==> src/rtl/mem_stage_pkg.sv <==
// mem_stage_pkg: shared widths, op codes, FSM encoding and latch layouts for
// the MEM stage. Latches travel between stages as flat vectors; the packed
// structs below define their field order (first field = MSB).
package mem_stage_pkg;

    localparam int DBITS     = 32;
    localparam int REGNOBITS = 5;
    localparam int BE_BITS   = DBITS / 8;
    localparam int OPBITS    = 6;

    typedef logic [OPBITS-1:0] op_t;

    localparam op_t OP_LB  = 6'd1;
    localparam op_t OP_LH  = 6'd2;
    localparam op_t OP_LW  = 6'd3;
    localparam op_t OP_LBU = 6'd4;
    localparam op_t OP_LHU = 6'd5;
    localparam op_t OP_SB  = 6'd6;
    localparam op_t OP_SH  = 6'd7;
    localparam op_t OP_SW  = 6'd8;
    localparam op_t OP_ADD = 6'd9;

    typedef enum logic [1:0] {
        MEM_IDLE = 2'd0,
        MEM_REQ  = 2'd1,
        MEM_WAIT = 2'd2
    } mem_state_e;

    typedef struct packed {
        logic                 valid;
        logic [DBITS-1:0]     inst;
        logic [DBITS-1:0]     PC;
        op_t                  op_I;
        logic [DBITS-1:0]     inst_count;
        logic [DBITS-1:0]     result;
        logic [DBITS-1:0]     st_data;
        logic [REGNOBITS-1:0] rd;
        logic                 wr_reg;
        logic [DBITS-1:0]     bus_canary;
    } agex_latch_t;

    typedef struct packed {
        logic                 valid;
        logic [DBITS-1:0]     inst;
        logic [DBITS-1:0]     PC;
        op_t                  op_I;
        logic [DBITS-1:0]     inst_count;
        logic [DBITS-1:0]     wb_data;
        logic [REGNOBITS-1:0] rd;
        logic                 wr_reg;
        logic                 misalign;
        logic [DBITS-1:0]     bus_canary;
    } mem_latch_t;

    localparam int AGEX_LATCH_WIDTH       = $bits(agex_latch_t);
    localparam int MEM_LATCH_WIDTH        = $bits(mem_latch_t);
    localparam int FROM_MEM_TO_AGEX_WIDTH = 1;
    // {mem_stall, fwd_valid, fwd_rd, fwd_data}
    localparam int FROM_MEM_TO_DE_WIDTH   = 2 + REGNOBITS + DBITS;

endpackage

==> src/rtl/mem_align.sv <==
// mem_align: combinational byte-lane logic for the MEM stage.
//   op       - op_I of the instruction in MEM
//   addr_lo  - low two bits of the effective address
//   st_data  - raw store data
//   rdata    - raw load word from memory
//   is_mem   - op is a load or store
//   is_ld    - op is a load
//   misalign - halfword not on a 2-byte boundary, or word not on 4
//   be/wdata - byte enables and lane-replicated store data
//   ld_data  - extracted, sign/zero-extended load result
module mem_align
    import mem_stage_pkg::*;
(
    input  logic [OPBITS-1:0]  op,
    input  logic [1:0]         addr_lo,
    input  logic [DBITS-1:0]   st_data,
    input  logic [DBITS-1:0]   rdata,
    output logic               is_mem,
    output logic               is_ld,
    output logic               misalign,
    output logic [BE_BITS-1:0] be,
    output logic [DBITS-1:0]   wdata,
    output logic [DBITS-1:0]   ld_data
);

    logic [7:0]  byte_sel;
    logic [15:0] half_sel;

    always_comb begin
        case (addr_lo)
            2'd0:    byte_sel = rdata[7:0];
            2'd1:    byte_sel = rdata[15:8];
            2'd2:    byte_sel = rdata[23:16];
            default: byte_sel = rdata[31:24];
        endcase
    end

    assign half_sel = addr_lo[1] ? rdata[31:16] : rdata[15:0];

    always_comb begin
        is_mem   = 1'b0;
        is_ld    = 1'b0;
        misalign = 1'b0;
        be       = 4'b1111;
        wdata    = st_data;
        ld_data  = rdata;
        case (op)
            OP_LB: begin
                is_mem  = 1'b1;
                is_ld   = 1'b1;
                ld_data = {{24{byte_sel[7]}}, byte_sel};
            end
            OP_LBU: begin
                is_mem  = 1'b1;
                is_ld   = 1'b1;
                ld_data = {24'd0, byte_sel};
            end
            OP_LH: begin
                is_mem   = 1'b1;
                is_ld    = 1'b1;
                misalign = addr_lo[0];
                ld_data  = {{16{half_sel[15]}}, half_sel};
            end
            OP_LHU: begin
                is_mem   = 1'b1;
                is_ld    = 1'b1;
                misalign = addr_lo[0];
                ld_data  = {16'd0, half_sel};
            end
            OP_LW: begin
                is_mem   = 1'b1;
                is_ld    = 1'b1;
                misalign = (addr_lo != 2'd0);
            end
            OP_SB: begin
                is_mem = 1'b1;
                be     = 4'b0001 << addr_lo;
                wdata  = {4{st_data[7:0]}};
            end
            OP_SH: begin
                is_mem   = 1'b1;
                misalign = addr_lo[0];
                be       = addr_lo[1] ? 4'b1100 : 4'b0011;
                wdata    = {2{st_data[15:0]}};
            end
            OP_SW: begin
                is_mem   = 1'b1;
                misalign = (addr_lo != 2'd0);
            end
            default: ;
        endcase
    end

endmodule

==> src/rtl/mem_stage.sv <==
// mem_stage: MEM pipeline stage. Takes the AGEX latch, runs loads/stores
// against a valid/ready data-memory port with variable response latency,
// stalls upstream while an access is outstanding and publishes the MEM latch
// plus forwarding info.
//   clk, reset           - clock, synchronous active-low reset
//   from_AGEX_latch      - incoming instruction (agex_latch_t)
//   MEM_latch_out        - registered result for WB (mem_latch_t)
//   from_MEM_to_AGEX     - {mem_stall}
//   from_MEM_to_DE       - {mem_stall, fwd_valid, fwd_rd, fwd_data}
//   dmem_req_*           - request channel (held stable until ready)
//   dmem_rsp_*           - load response channel
module mem_stage
    import mem_stage_pkg::*;
(
    input  logic                              clk,
    input  logic                              reset,
    input  logic [AGEX_LATCH_WIDTH-1:0]       from_AGEX_latch,
    output logic [MEM_LATCH_WIDTH-1:0]        MEM_latch_out,
    output logic [FROM_MEM_TO_AGEX_WIDTH-1:0] from_MEM_to_AGEX,
    output logic [FROM_MEM_TO_DE_WIDTH-1:0]   from_MEM_to_DE,
    output logic                              dmem_req_valid,
    input  logic                              dmem_req_ready,
    output logic                              dmem_req_we,
    output logic [DBITS-1:0]                  dmem_req_addr,
    output logic [DBITS-1:0]                  dmem_req_wdata,
    output logic [BE_BITS-1:0]                dmem_req_be,
    input  logic                              dmem_rsp_valid,
    input  logic [DBITS-1:0]                  dmem_rsp_rdata
);

    agex_latch_t ag;
    mem_latch_t  mem_q, mem_d;
    mem_state_e  state, state_nxt;
    logic        drop_rsp;

    logic        is_mem, is_ld, mis_al;
    logic        mem_v, issue, accept, rsp_ok, complete, stall, fwd_valid;
    logic [DBITS-1:0] ld_data;

    assign ag = agex_latch_t'(from_AGEX_latch);

    mem_align u_align (
        .op       (ag.op_I),
        .addr_lo  (ag.result[1:0]),
        .st_data  (ag.st_data),
        .rdata    (dmem_rsp_rdata),
        .is_mem   (is_mem),
        .is_ld    (is_ld),
        .misalign (mis_al),
        .be       (dmem_req_be),
        .wdata    (dmem_req_wdata),
        .ld_data  (ld_data)
    );

    assign mem_v = ag.valid & is_mem;
    // Misaligned accesses never reach memory; they retire immediately.
    assign issue = mem_v & ~mis_al;

    // Request fields come straight from the input latch, which upstream holds
    // while we stall, so they stay stable until acceptance.
    assign dmem_req_we   = ~is_ld;
    assign dmem_req_addr = {ag.result[DBITS-1:2], 2'b00};

    always_comb begin
        state_nxt      = state;
        dmem_req_valid = 1'b0;
        rsp_ok         = 1'b0;
        case (state)
            MEM_IDLE, MEM_REQ: dmem_req_valid = issue;
            // Responses outside WAIT, or before any post-reset acceptance,
            // belong to an access that reset cut off.
            MEM_WAIT:          rsp_ok = dmem_rsp_valid & ~drop_rsp;
            default: ;
        endcase
        if (!reset)
            dmem_req_valid = 1'b0;
        accept   = dmem_req_valid & dmem_req_ready;
        complete = issue ? (is_ld ? rsp_ok : accept) : 1'b1;
        stall    = reset & mem_v & ~complete;

        case (state)
            MEM_IDLE: if (issue) state_nxt = accept ? (is_ld ? MEM_WAIT : MEM_IDLE) : MEM_REQ;
            MEM_REQ:  if (!issue)     state_nxt = MEM_IDLE;
                      else if (accept) state_nxt = is_ld ? MEM_WAIT : MEM_IDLE;
            MEM_WAIT: if (rsp_ok) state_nxt = MEM_IDLE;
            default:  state_nxt = MEM_IDLE;
        endcase
    end

    always_comb begin
        mem_d = '0;
        if (!stall) begin
            mem_d.valid      = ag.valid;
            mem_d.inst       = ag.inst;
            mem_d.PC         = ag.PC;
            mem_d.op_I       = ag.op_I;
            mem_d.inst_count = ag.inst_count;
            mem_d.wb_data    = (issue & is_ld) ? ld_data : ag.result;
            mem_d.rd         = ag.rd;
            // Stores and misaligned accesses never write the register file.
            mem_d.wr_reg     = ag.valid & ag.wr_reg & ~(mem_v & (~is_ld | mis_al));
            mem_d.misalign   = mem_v & mis_al;
            mem_d.bus_canary = ag.bus_canary;
        end
    end

    always_ff @(posedge clk) begin
        if (!reset) begin
            state    <= MEM_IDLE;
            mem_q    <= '0;
            drop_rsp <= 1'b1;
        end else begin
            state <= state_nxt;
            mem_q <= mem_d;
            if (accept)
                drop_rsp <= 1'b0;
        end
    end

    assign fwd_valid        = mem_q.valid & mem_q.wr_reg & (mem_q.rd != '0);
    assign MEM_latch_out    = mem_q;
    assign from_MEM_to_AGEX = stall;
    assign from_MEM_to_DE   = {stall, fwd_valid, mem_q.rd, mem_q.wb_data};

endmodule

==> config.mk <==
export PLATFORM = asap7
export DESIGN_NAME = mem_stage
export DESIGN_NICKNAME = d
export VERILOG_FILES = /design/src/rtl/mem_stage_pkg.sv /design/src/rtl/mem_align.sv /design/src/rtl/mem_stage.sv
export SDC_FILE = /design/constraint.sdc
export NUM_CORES = 1
export LEC_CHECK = 0
export BUFFER_PORTS_ARGS = -buffer_cell BUFx2_ASAP7_75t_R
export CORE_ASPECT_RATIO = 0.5
export CORE_MARGIN = 1.5
export CORE_UTILIZATION = 31
export CORNER = BC
export CTS_BUF_LIST = BUFx8_ASAP7_75t_R
export DETAILED_ROUTE_END_ITERATION = 16
export PLACE_DENSITY = 0.69
export SLEW_MARGIN = 20
export SYNTH_ARGS = -nofsm -noshare
export SYNTH_HDL_FRONTEND = slang
export SYNTH_SLANG_ARGS = --single-unit
==> constraint.sdc <==
# times in ps, capacitances in fF
create_clock -name clk -period 730 [get_ports clk]
set_clock_uncertainty 10 [all_clocks]
set_input_delay 146 -clock clk [delete_from_list [all_inputs] [get_ports clk]]
set_output_delay 146 -clock clk [all_outputs]
set_load 1 [all_outputs]
* After elaboration in Yosys (flattened, before gate mapping) *
Cells that the tools add are included.

storage, ports and cells
  register bits after elaboration = 177
  bits in latches = 0
  memory bits (writable) = 0
  bits in read-only memories = 0
  bits of input ports = 241
  output and inout port bits = 284
  word-level logic and storage cells = 81
  memories = 0

cells by class
  add/sub/neg operators = 0
  $mul = 0
  div/mod/pow operators = 0
  order comparisons = 0
  equality and inequality tests = 15
  shift-type cells = 1
  muxes and demuxes = 22
  bitwise logic cells = 20
  reduce and logical (&&, ||, !) cells = 11

operator list
  operator                                              count
  one-hot mux 32 bit (4 select lines)                   1
  one-hot mux 32 bit (2 select lines)                   1
  2-to-1 mux 32 bit                                     1
  equality test 6 x 3 -> 1 bit (second input constant)  4
  one-hot mux 8 bit (3 select lines)                    1
  2-to-1 mux 16 bit                                     1
  AND 1 bit                                             13
  equality test 6 x 2 -> 1 bit (second input constant)  2
  2-to-1 mux 2 bit                                      6
  one-hot mux 4 bit (2 select lines)                    1
  OR reduction 8 bit                                    1
  2-to-1 mux 1 bit                                      7
  equality test 6 x 1 -> 1 bit (second input constant)  1
  equality test 6 x 4 -> 1 bit (second input constant)  1
  inverter 1 bit                                        6
  one-hot mux 2 bit (3 select lines)                    1
  OR reduction 2 bit                                    3
  nonzero test 5 bit                                    1
  OR reduction 5 bit                                    1
  equality test 2 x 1 -> 1 bit (second input constant)  2
  equality test 2 bit (second input constant)           2
  zero test 2 bit                                       2
  2-to-1 mux 4 bit                                      1
  != test 2 bit (second input constant)                 2
  7 further kinds                                       7

* Longest topological paths before layout *
Gate-level depths: netlist of the first run.

  word-level depth = 13
  mapped depth = 10
  mapped depth without buffers = 7

* By module *
From an unflattened synthesis of the first run, not the netlist that was laid out.

second synthesis, totals
  cells, all modules = 928
  area, all modules = 113.622 um^2

modules (own cells, without submodules)
  module     times used  cells each  area an instance (um^2)
  mem_stage  1           720         93.487
  mem_align  1           208         20.135

* Worst setup path after synthesis of the first run *
OpenSTA, ideal clock, no wires.

  path kind = input-to-output
  from = input port from_AGEX_latch[136]
  to = output port from_MEM_to_DE[38]
  arrival time = 296.2 ps
  data required time = 574.0 ps
  path slack = 277.8 ps
  stages on the path = 8
  path buffers = 2
  cells stage by stage = BUFx3 > OR3x2 > OR4x1 > NAND2x1 > NAND2x1 > OR3x1 > NOR2x1 > BUFx2

on the way
  cells in the longest elaborated chain, start to end = 12
  elaborated cells between the ends (all ways) = 26
  classes of those cells = eq/ne: 8; mux: 7; bitwise: 7; reduce/logical: 4

RTL lines
  what                                                                    line                              RTL
  start, declared                                                         mem_stage.sv:17                   input logic [AGEX_LATCH_WIDTH-1:0] from_AGEX_latch,
  equality test 6 x 2 -> 1 bit, or another cell as far along              mem_align.sv:47                   case (op)
  OR reduction 8 bit (no line), or another cell as far along              --
  2-to-1 mux 1 bit or one-hot mux 1 bit (2 select lines) (tied branches)  mem_align.sv:47
  AND 1 bit or inverter 1 bit (tied branches)                             mem_stage.sv:55, mem_stage.sv:57
  AND 1 bit                                                               mem_stage.sv:57                   assign issue = mem_v & ~mis_al;
  2-to-1 mux 1 bit                                                        mem_stage.sv:68                   case (state)
  2-to-1 mux 1 bit                                                        mem_stage.sv:75                   if (!reset)
  AND 1 bit                                                               mem_stage.sv:77                   accept = dmem_req_valid & dmem_req_ready;
  2-to-1 mux 1 bit (2 in a row)                                           mem_stage.sv:78                   complete = issue ? (is_ld ? rsp_ok : accept) : 1'b1;
  inverter 1 bit                                                          mem_stage.sv:79                   stall = reset & mem_v & ~complete;
  AND 1 bit (*)                                                           mem_stage.sv:79
  end, declared                                                           mem_stage.sv:20                   output logic [FROM_MEM_TO_DE_WIDTH-1:0] from_MEM_to_DE,

Every way passes the cells marked *; elsewhere a longest branch is shown, timed or not.

* Final worst setup path of the first run *
  from = input port from_AGEX_latch[71]
  to = output port from_MEM_to_DE[38]

on the way
  cells in the longest elaborated chain, start to end = 11

RTL lines
  what                                    line
  nonzero test 2 bit (*)                  mem_align.sv:73, mem_align.sv:88
  one-hot mux 1 bit (2 select lines) (*)  mem_align.sv:47
  inverter 1 bit (*)                      mem_stage.sv:57
  AND 1 bit (*)                           mem_stage.sv:57
  2-to-1 mux 1 bit                        mem_stage.sv:68
  2-to-1 mux 1 bit                        mem_stage.sv:75
  AND 1 bit                               mem_stage.sv:77
  2-to-1 mux 1 bit                        mem_stage.sv:78
  2-to-1 mux 1 bit (*)                    mem_stage.sv:78
  inverter 1 bit (*)                      mem_stage.sv:79
  AND 1 bit (*)                           mem_stage.sv:79

Marks and branches as above.

==> out/results.ini, run 1 <==
[setup_path]
r2r_start=state[1]
cp-end-kind=output pin
worst_r2r_path_depth=6
reg2reg_slack_ps=439
crit_start=from_AGEX_latch[71]
arrival_ps=358
worst_ep_required_time_ps=574
reg2reg_to=MEM_latch_out[31]
critPathLaunchType=input port
worstPathMaxFanout=21
worstSetupEndpoint=from_MEM_to_DE[38]
setup.worst_path.class=input port to output pin

[clock_tree]
cts.clk_slew.worst_paths_ps=15
root_buffer=BUFx8
clock-sinks=177
clk_latency_ps=50
cts_tree=built
cts_made_buffers=17
cts_resized=0
cts_setup_buffers=0
cts_buffer_depth=2
cts-hold-fix-buffers=0
htree_num_levels=4

[power_and_ir_drop]
p_switching_uw=234
finalPower_uw=827
pwr-share-clk=0.348
intPower_uw=593
p_sw_frac=0.283
pwr-share-comb=0.184
seqPwrFrac=0.468
p_leak_uw=0.0896
p_per_area_mw_per_mm2=5640
ir_worst_vdd_mv=1.62

[timing]
fmax_mhz=1940
hold_viol_final=0
final.period_utilization=0.705
tns_ps=0
setup_violations=0
worst_slew_pin_slew_ps=210
slew_headroom=0.344
rsz0062_at_grt=no
final.min_clock_period_ps=514
slew_viol_final=0

[final_layout]
final.fill_count=1723
diodes=0
fin_nets=1557
drive_above_1_share=0.613
syn2layout_area_growth_pct=35.1

[min_path]
hp-class=flip-flop to flip-flop
whs_path_depth=1
worstHoldStart=drop_rsp

[routing]
drtAntennaViolNets=0
vias=9012
wl_m4_um=332
finalWirelength_um=3800
avgRoutedWirePerCell_um=2.62
dr.pass1.iters=4
wirelength_m2_um=1120
detail_route.vias_per_cell=6.22
drtIter0Drc=198
wl_m3_um=1580
drc=0

[synth]
postSynthAreaPerCell_sq_um=0.121
synth_seq_cells=177
async_flop_share=0
synth_area_leader_cell=DFFHQNx1
yosysSeqAreaShare=0.475
synth_area_sq_um=109
synth.area.top_cells=DFFHQNx1, AND2x2, INVx1
synth_flop_cell=DFFHQNx1
synth_top_area_share=0.475
yosys_warnings=1
synthCells=896
yosysMostFrequentCell=AND2x2
ys_types=33
synth_common_cells=AND2x2, INVx1, DFFHQNx1, BUFx2, AO21x1

[global_route]
grt_pass1_vias=8781
grt_pass1_wl_um=5310
grt_util_all_layers=0.0926
overflow=0
grt_max_degree=71

[run]
cap_violations=0

[floorplanning]
die_h_um=16.2
die_area_sq_um=478
start_util=0.317
io_pins=525
core_sq_um=342
num_rows=48
fp.dieW_um=29.5

[placed_design]
gp_congestion=0.578
dp_hpwl_um=3240
portBuffers=522

[status]
outcome=complete, no violations

==> per-layer routing <==
| layer | vias up | GRT usage |
|---|---|---|
| M1 | 3498 | - |
| M2 | 4236 | 0.154 |
| M3 | 749 | 0.169 |
| M4 | 521 | 0.0416 |
| M5 | 4 | 0.0988 |
| M6 | 4 | 0 |
| M7 | - | 0 |
==> layout by cell type (no fill, tap or decap), types with 2 or more instances in the layout <==
master        netlist  layout
BUFx2             107     522
AND2x2            201     201
INVx1             185     186
DFFHQNx1          177     177
AO21x1             84      84
OA211x2            35      35
BUFx8               0      17
AND3x1             15      15
AO221x1            11      11
NAND2x1             8       8
OR3x1               7       7
OAI21x1             5       5
OA21x2              5       5
NOR2x1              4       4
OR2x2               4       4
OA31x2              4       4
OR4x1               3       3
INVx2               2       3
AND5x1              3       3
AO32x1              3       3
INVx8               0       3
CKINVDCx5p33        0       3
AND3x2              2       2
AO211x2             2       2
NOR3x1              2       2
AND4x1              2       2
TIELOx1             1       2
INVx5               0       2
INVx6               0       2
==> state kept, by name, indices dropped and copies added (netlist names) <==
register,flops
drop_rsp,1
MEM_latch_out,174
state,2
==> through the flow <==
stage	cells	setup WS, ps	util	hold slack (ps)	cell area [sq um]
floorplan	897	278	-	26.4	109
global placement	1418	220	0.412	28.8	141
detailed placement	1418	216	0.412	28.4	141
CTS	1450	218	0.429	29.1	147
global route	1450	207	0.429	31.0	147
finish	1450	216	0.429	29.1	147
==> power by group through the flow <==
stage | registers, uW | clock network (uW) | logic (uW)
after global routing | 388 | 302 | 160
final | 387 | 288 | 152
after global placement | 399 | 0 | 153
after floorplan | 398 | 0 | 85.9
after detailed placement | 399 | 0 | 153
after CTS | 388 | 290 | 154
==> how the worst min path moves through the flow <==
stage                          end  slack, ps
after global routing      drop_rsp         31
after CTS                 drop_rsp         29
after detailed placement  drop_rsp         28
final                     drop_rsp         29
after global placement    drop_rsp         29
after floorplan           drop_rsp         26
==> area by class of cell <==
type | count | area [sq um] | area share
Inverter | 187 | 8.21 | 0.0560
Tap cell | 121 | 3.53 | 0.0241
Timing Repair Buffer | 524 | 38.3 | 0.261
Clock buffer | 17 | 2.97 | 0.0203
Tie cell | 2 | 0.0875 | 0.000596
Clock inverter | 15 | 2.78 | 0.0190
Multi-Input combinational cell | 407 | 39.2 | 0.267
Sequential cell | 177 | 51.6 | 0.352
==> critical path, cell delays in order <==
cell     delay [ps]
BUFx2            28
INVx1            58
OR2x2            30
AO21x1           15
AOI22x1          18
OR3x1            30
NOR2x1           11
BUFx2            15
==> logic make-up (layout without fill, tap and decap cells) <==
kind of cell              Yosys count  count (layout)  share of synthesized area
AOI/OAI and AO/OA                 153             153                      0.151
xor gates and xnor gates            1               1                    0.00148
buffers and inverters             311             743                      0.163
DFF                               177             177                      0.475
other                               1               2                   0.000403
and+or+nand+nor                   253             253                      0.209
No activity file was read; power rests on OpenSTA's default activity.
==> run 2, diff against run 1 <==
- PLACE_DENSITY: 0.69 -> 0.71
- clock period: 730 -> 410 ps (I/O delays scaled with it)
==> run 2 against run 1 <==
  * Design area is 0.25% higher
  * Register-to-register slack worse by 270 ps
  * Combinational power is 80% higher
  * Hold slack better by 0.72 ps
  * Non-clock buffer count is 7 higher
  * Core utilization is 0.11 points higher
  * Critical path type unchanged
  * Die area stayed put
  * Via count is 2.1% higher
  * Worst setup slack worse by 170 ps
  * Critical path depth stayed put
==> out/results.ini, run 2 (synthesis gave the netlist of run 1 again) <==
[floorplanning]
die_h_um=16.2  ; unchanged
die_area_sq_um=478  ; unchanged
core_sq_um=342  ; unchanged
fp.dieW_um=29.5  ; unchanged
start_util=0.317  ; unchanged
num_rows=48  ; unchanged
io_pins=525  ; unchanged

[timing]
fmax_mhz=2750
worst_slew_pin_slew_ps=118  ; -92.1 ps
final.min_clock_period_ps=364
slew_viol_final=0  ; unchanged
hold_viol_final=0  ; unchanged
rsz0062_at_grt=no
holdWs_ps=29.9  ; +0.717 ps
slew_headroom=0.632  ; +0.288
setup_violations=0  ; unchanged
tns_ps=0  ; unchanged
final.period_utilization=0.888

[status]
outcome=complete, no violations

[power_and_ir_drop]
ir_worst_vdd_mv=3.67  ; +130%
p_per_area_mw_per_mm2=9920  ; +76%
p_leak_uw=0.0904  ; +0.85%

[routing]
wl_m3_um=1710  ; +8.5%
drtAntennaViolNets=0  ; unchanged
dr.pass1.iters=4  ; unchanged
wirelength_m2_um=1110  ; -0.63%
drc=0  ; unchanged
drtIter0Drc=181  ; -8.6%
vias=9201  ; +2.1%
wl_m4_um=383  ; +15%
finalWirelength_um=3930  ; +3.4%
avgRoutedWirePerCell_um=2.70  ; +2.9%
detail_route.vias_per_cell=6.32  ; +1.6%

[setup_path]
setup.worst_path.class=input port to output pin
arrival_ps=272  ; -86 ps
cp-end-kind=output pin
worstPathMaxFanout=20  ; -4.8%
worst_ep_required_time_ps=318  ; -256 ps
worst_r2r_path_depth=6  ; unchanged
critPathLaunchType=input port

[final_layout]
layout_common_cells=BUFx2, AND2x2, INVx1
syn2layout_area_growth_pct=35.4
fin_nets=1564  ; +0.45%
final.fill_count=1775  ; +3.0%
diodes=0  ; unchanged
largest_reg_flops=174  ; unchanged
layout_commonest_cell=BUFx2
drive_above_1_share=0.615  ; +0.00203

[placed_design]
dp_hpwl_um=3410  ; +5.2%
gp_congestion=0.584  ; +1.1%
portBuffers=522  ; unchanged

[clock_tree]
cts_resized=0  ; unchanged
cts_setup_buffers=0  ; unchanged
root_buffer=BUFx8
htree_num_levels=4  ; unchanged
cts_buffer_depth=2  ; unchanged
clk_latency_ps=49  ; about the same
cts_tree=built
clock-sinks=177  ; unchanged
cts.clk_slew.worst_paths_ps=15  ; about the same
cts-hold-fix-buffers=0  ; unchanged
cts_made_buffers=17  ; unchanged

[min_path]
whs_path_depth=1  ; unchanged
hp-class=flip-flop to flip-flop

[global_route]
grt_pass1_vias=8962  ; +2.1%
grt_util_all_layers=0.0957  ; +0.00305
overflow=0  ; unchanged
grt_max_degree=53  ; -25%
grt_pass1_wl_um=5440  ; +2.5%

[run]
cap_violations=0  ; unchanged

==> run 2: cell type report <==
cell class	instances	area [sq um]	share of cell area
tie	2	0.0875	0.000595
clock inverter	15	2.42	0.0165
timing repair buffer	531	39.0	0.265
sequential	177	51.6	0.351
inverter	187	8.21	0.0558
clock buffer	17	2.97	0.0202
multi-input combinational	407	39.2	0.267
tap	121	3.53	0.0240
==> run 2: critical path, stage by stage <==
cell,delay (ps)
BUFx2,27
INVx2,32
OR3x1,29
AO21x1,20
AOI22x1,22
OR3x1,22
NOR2x1,13
BUFx2,16
==> run 2: worst paths after layout <==
path                                            from            endpoint  slack [ps]
worst max-delay path            from_AGEX_latch[134]  from_MEM_to_DE[38]          46
worst max register to register              state[1]   MEM_latch_out[59]         172
worst min-delay path                        drop_rsp            drop_rsp          30
worst min register to register              drop_rsp            drop_rsp          30
==> run 2: through the flow <==
step / util / cells / worst slack (ps) / cell area [sq um] / total power [uW]
3_3_place_gp: 0.414 / 1425 / 42.1 / 142 / 985
3_5_place_dp: 0.414 / 1425 / 39.4 / 142 / 986
6_report: 0.430 / 1457 / 46.1 / 147 / 1460
2_1_floorplan: - / 897 / 85.8 / 109 / 861
5_1_grt: 0.430 / 1457 / 39.0 / 147 / 1500
4_1_cts: 0.430 / 1457 / 45.6 / 147 / 1470
==> run 2: routing by layer <==
metal	track usage	part of all wire
M2	0.152	0.28
M3	0.182	0.43
M4	0.0477	0.097
M5	0.0941	0.19
M6	0	0
M7	0	0
==> run 2: power by group <==
group          internal (uW)  switching (uW)  total [uW]  leakage, uW
Sequential               678            11.7         690       0.0283
Clock                    217             279         496      0.00383
Combinational            158             115         273       0.0583
Total                   1050             406        1460       0.0904
==> run 3, diff against run 2 <==
- PLACE_DENSITY: 0.71 -> unset
- SETUP_SLACK_MARGIN: unset -> 50.0
==> run 3 against run 2 <==
  * Routed wire length shrank 1.5%
  * First-iteration DRC count fell by 6.6%
  * Critical endpoint unchanged
  * Power rose by 1.5%
  * Die area unchanged
  * Worst setup slack better by 16 ps
  * Register-to-register slack gained 6 ps
  * Critical path depth unchanged
  * Hold slack got worse by 2.0 ps
==> out/results.ini, run 3 (synthesis gave the netlist of run 1 again) <==
[min_path]
worstHoldStart=drop_rsp
min_to=drop_rsp
hp-class=flip-flop to flip-flop
whs_path_depth=1  ; unchanged

[clock_tree]
cts_tree=built
cts_setup_buffers=0  ; unchanged
clock-sinks=177  ; unchanged
cts.clk_slew.worst_paths_ps=15  ; about the same
clk_latency_ps=49  ; about the same
cts_resized=1  ; +1
cts-hold-fix-buffers=0  ; unchanged
cts_buffer_depth=2  ; unchanged
htree_num_levels=4  ; unchanged
cts_made_buffers=17  ; unchanged
root_buffer=BUFx8

[routing]
drc=0  ; unchanged
drtIter0Drc=169  ; -6.6%
vias=9116  ; -0.92%
dr.pass1.iters=4  ; unchanged
drtAntennaViolNets=0  ; unchanged
finalWirelength_um=3880  ; -1.5%
detail_route.vias_per_cell=6.26  ; -0.92%
top_layer=M5
wirelength_m2_um=1100  ; -0.63%
avgRoutedWirePerCell_um=2.66  ; -1.5%
wl_m4_um=373  ; -2.6%
wl_m3_um=1570  ; -8.3%

[final_layout]
layout_commonest_cell=BUFx2
drive_above_1_share=0.615  ; unchanged
syn2layout_area_growth_pct=36.0
fin_nets=1564  ; unchanged
multi_input_area_sq_um=39.2  ; unchanged
largest_reg_flops=174  ; unchanged
stdcell_area_sq_um=148  ; +0.41%
final.fill_count=1787  ; +0.68%
layout_common_cells=BUFx2, AND2x2, INVx1
diodes=0  ; unchanged
fin_cells=1457  ; unchanged
ff_latch_area_sq_um=51.6  ; unchanged

[setup_path]
reg2reg_slack_ps=178  ; +6 ps
worst_ep_required_time_ps=318  ; about the same
critPathLaunchType=input port
worst_r2r_path_depth=6  ; unchanged
setup.worst_path.class=input port to output pin
reg2reg_to=MEM_latch_out[9]
worstPathMaxFanout=17  ; -15%
cp-end-kind=output pin
r2r_start=state[1]
arrival_ps=256  ; -16 ps

[floorplanning]
num_rows=48  ; unchanged
io_pins=525  ; unchanged
core_sq_um=342  ; unchanged
die_area_sq_um=478  ; unchanged
die_h_um=16.2  ; unchanged
fp.dieW_um=29.5  ; unchanged
start_util=0.317  ; unchanged

[timing]
holdWs_ps=27.9  ; -2.00 ps
slew_headroom=0.680  ; +0.0482
slew_viol_final=0  ; unchanged
worst_slew_pin_slew_ps=102  ; -15.4 ps
final.min_clock_period_ps=348  ; -15.7 ps
hold_viol_final=0  ; unchanged
layout_setup_ws_ps=61.8  ; +15.7 ps
rsz0062_at_grt=no
fmax_mhz=2870  ; +4.5%
tns_ps=0  ; unchanged
setup_violations=0  ; unchanged
final.period_utilization=0.849  ; -0.0383

[placed_design]
dpl_worst_slack_ps=43.3  ; +3.89 ps
placed_cell_area_sq_um=142  ; about the same
dp_hpwl_um=3380  ; -0.91%
place_inst=1425  ; unchanged
portBuffers=522  ; unchanged
gp_congestion=0.588  ; +0.65%

[global_route]
overflow=0  ; unchanged
grt_max_degree=38  ; -28%
grt_pass1_vias=9266  ; +3.4%
grt_util_all_layers=0.0946  ; -0.00106
grt_pass1_wl_um=5450  ; +0.15%

[power_and_ir_drop]
p_leak_uw=0.0905  ; +0.19%
p_per_area_mw_per_mm2=10000  ; +1.1%
ir_worst_vdd_mv=3.58  ; -2.3%

[run]
cap_violations=0  ; unchanged

[status]
outcome=complete, no violations

## run 3: routing by layer
layer	up-vias	global-route usage
M7	-	0
M6	0	0
M5	0	0.108
M4	529	0.0477
M3	747	0.169
M2	4328	0.151
M1	3512	-
## run 3: power by group
group	internal [uW]	total [uW]	switching, uW
clock	231	520	289
combinational	157	271	114
sequential	678	690	11.7
## run 3: worst max-delay path by stage
stage                         start                 end  cells past startpoint
2_1_floorplan  from_AGEX_latch[136]  from_MEM_to_DE[38]                      8
3_3_place_gp   from_AGEX_latch[134]  from_MEM_to_DE[38]                      8
3_5_place_dp   from_AGEX_latch[134]   MEM_latch_out[22]                      8
4_1_cts        from_AGEX_latch[134]  from_MEM_to_DE[38]                      8
5_1_grt        from_AGEX_latch[134]  from_MEM_to_DE[38]                      8
6_report       from_AGEX_latch[134]  from_MEM_to_DE[38]                      8
## run 3: stage by stage
| step | power (uW) | utilization |
|---|---|---|
| global placement | 983 | 0.414 |
| finish | 1480 | 0.431 |
| detailed placement | 984 | 0.414 |
| CTS | 1490 | 0.431 |
| global route | 1520 | 0.431 |
| floorplan | 861 | - |
## run 3: area by class of cell
type	instances	share of cell area
clock inverters	14	0.0196
inverters	187	0.0559
multi-input cells	407	0.266
repair buffers	531	0.264
flip-flops and latches	177	0.350
clock buffers	18	0.0213
well taps	121	0.0239
tie cells	2	0.000592
## run 3: worst max-delay path: stages
cell and delay, ps:
BUFx3 19, OR3x2 32, OR4x1 29, NAND2x1 16, NAND2x1 14, OR3x1 28
NOR2x1 12, BUFx2 15
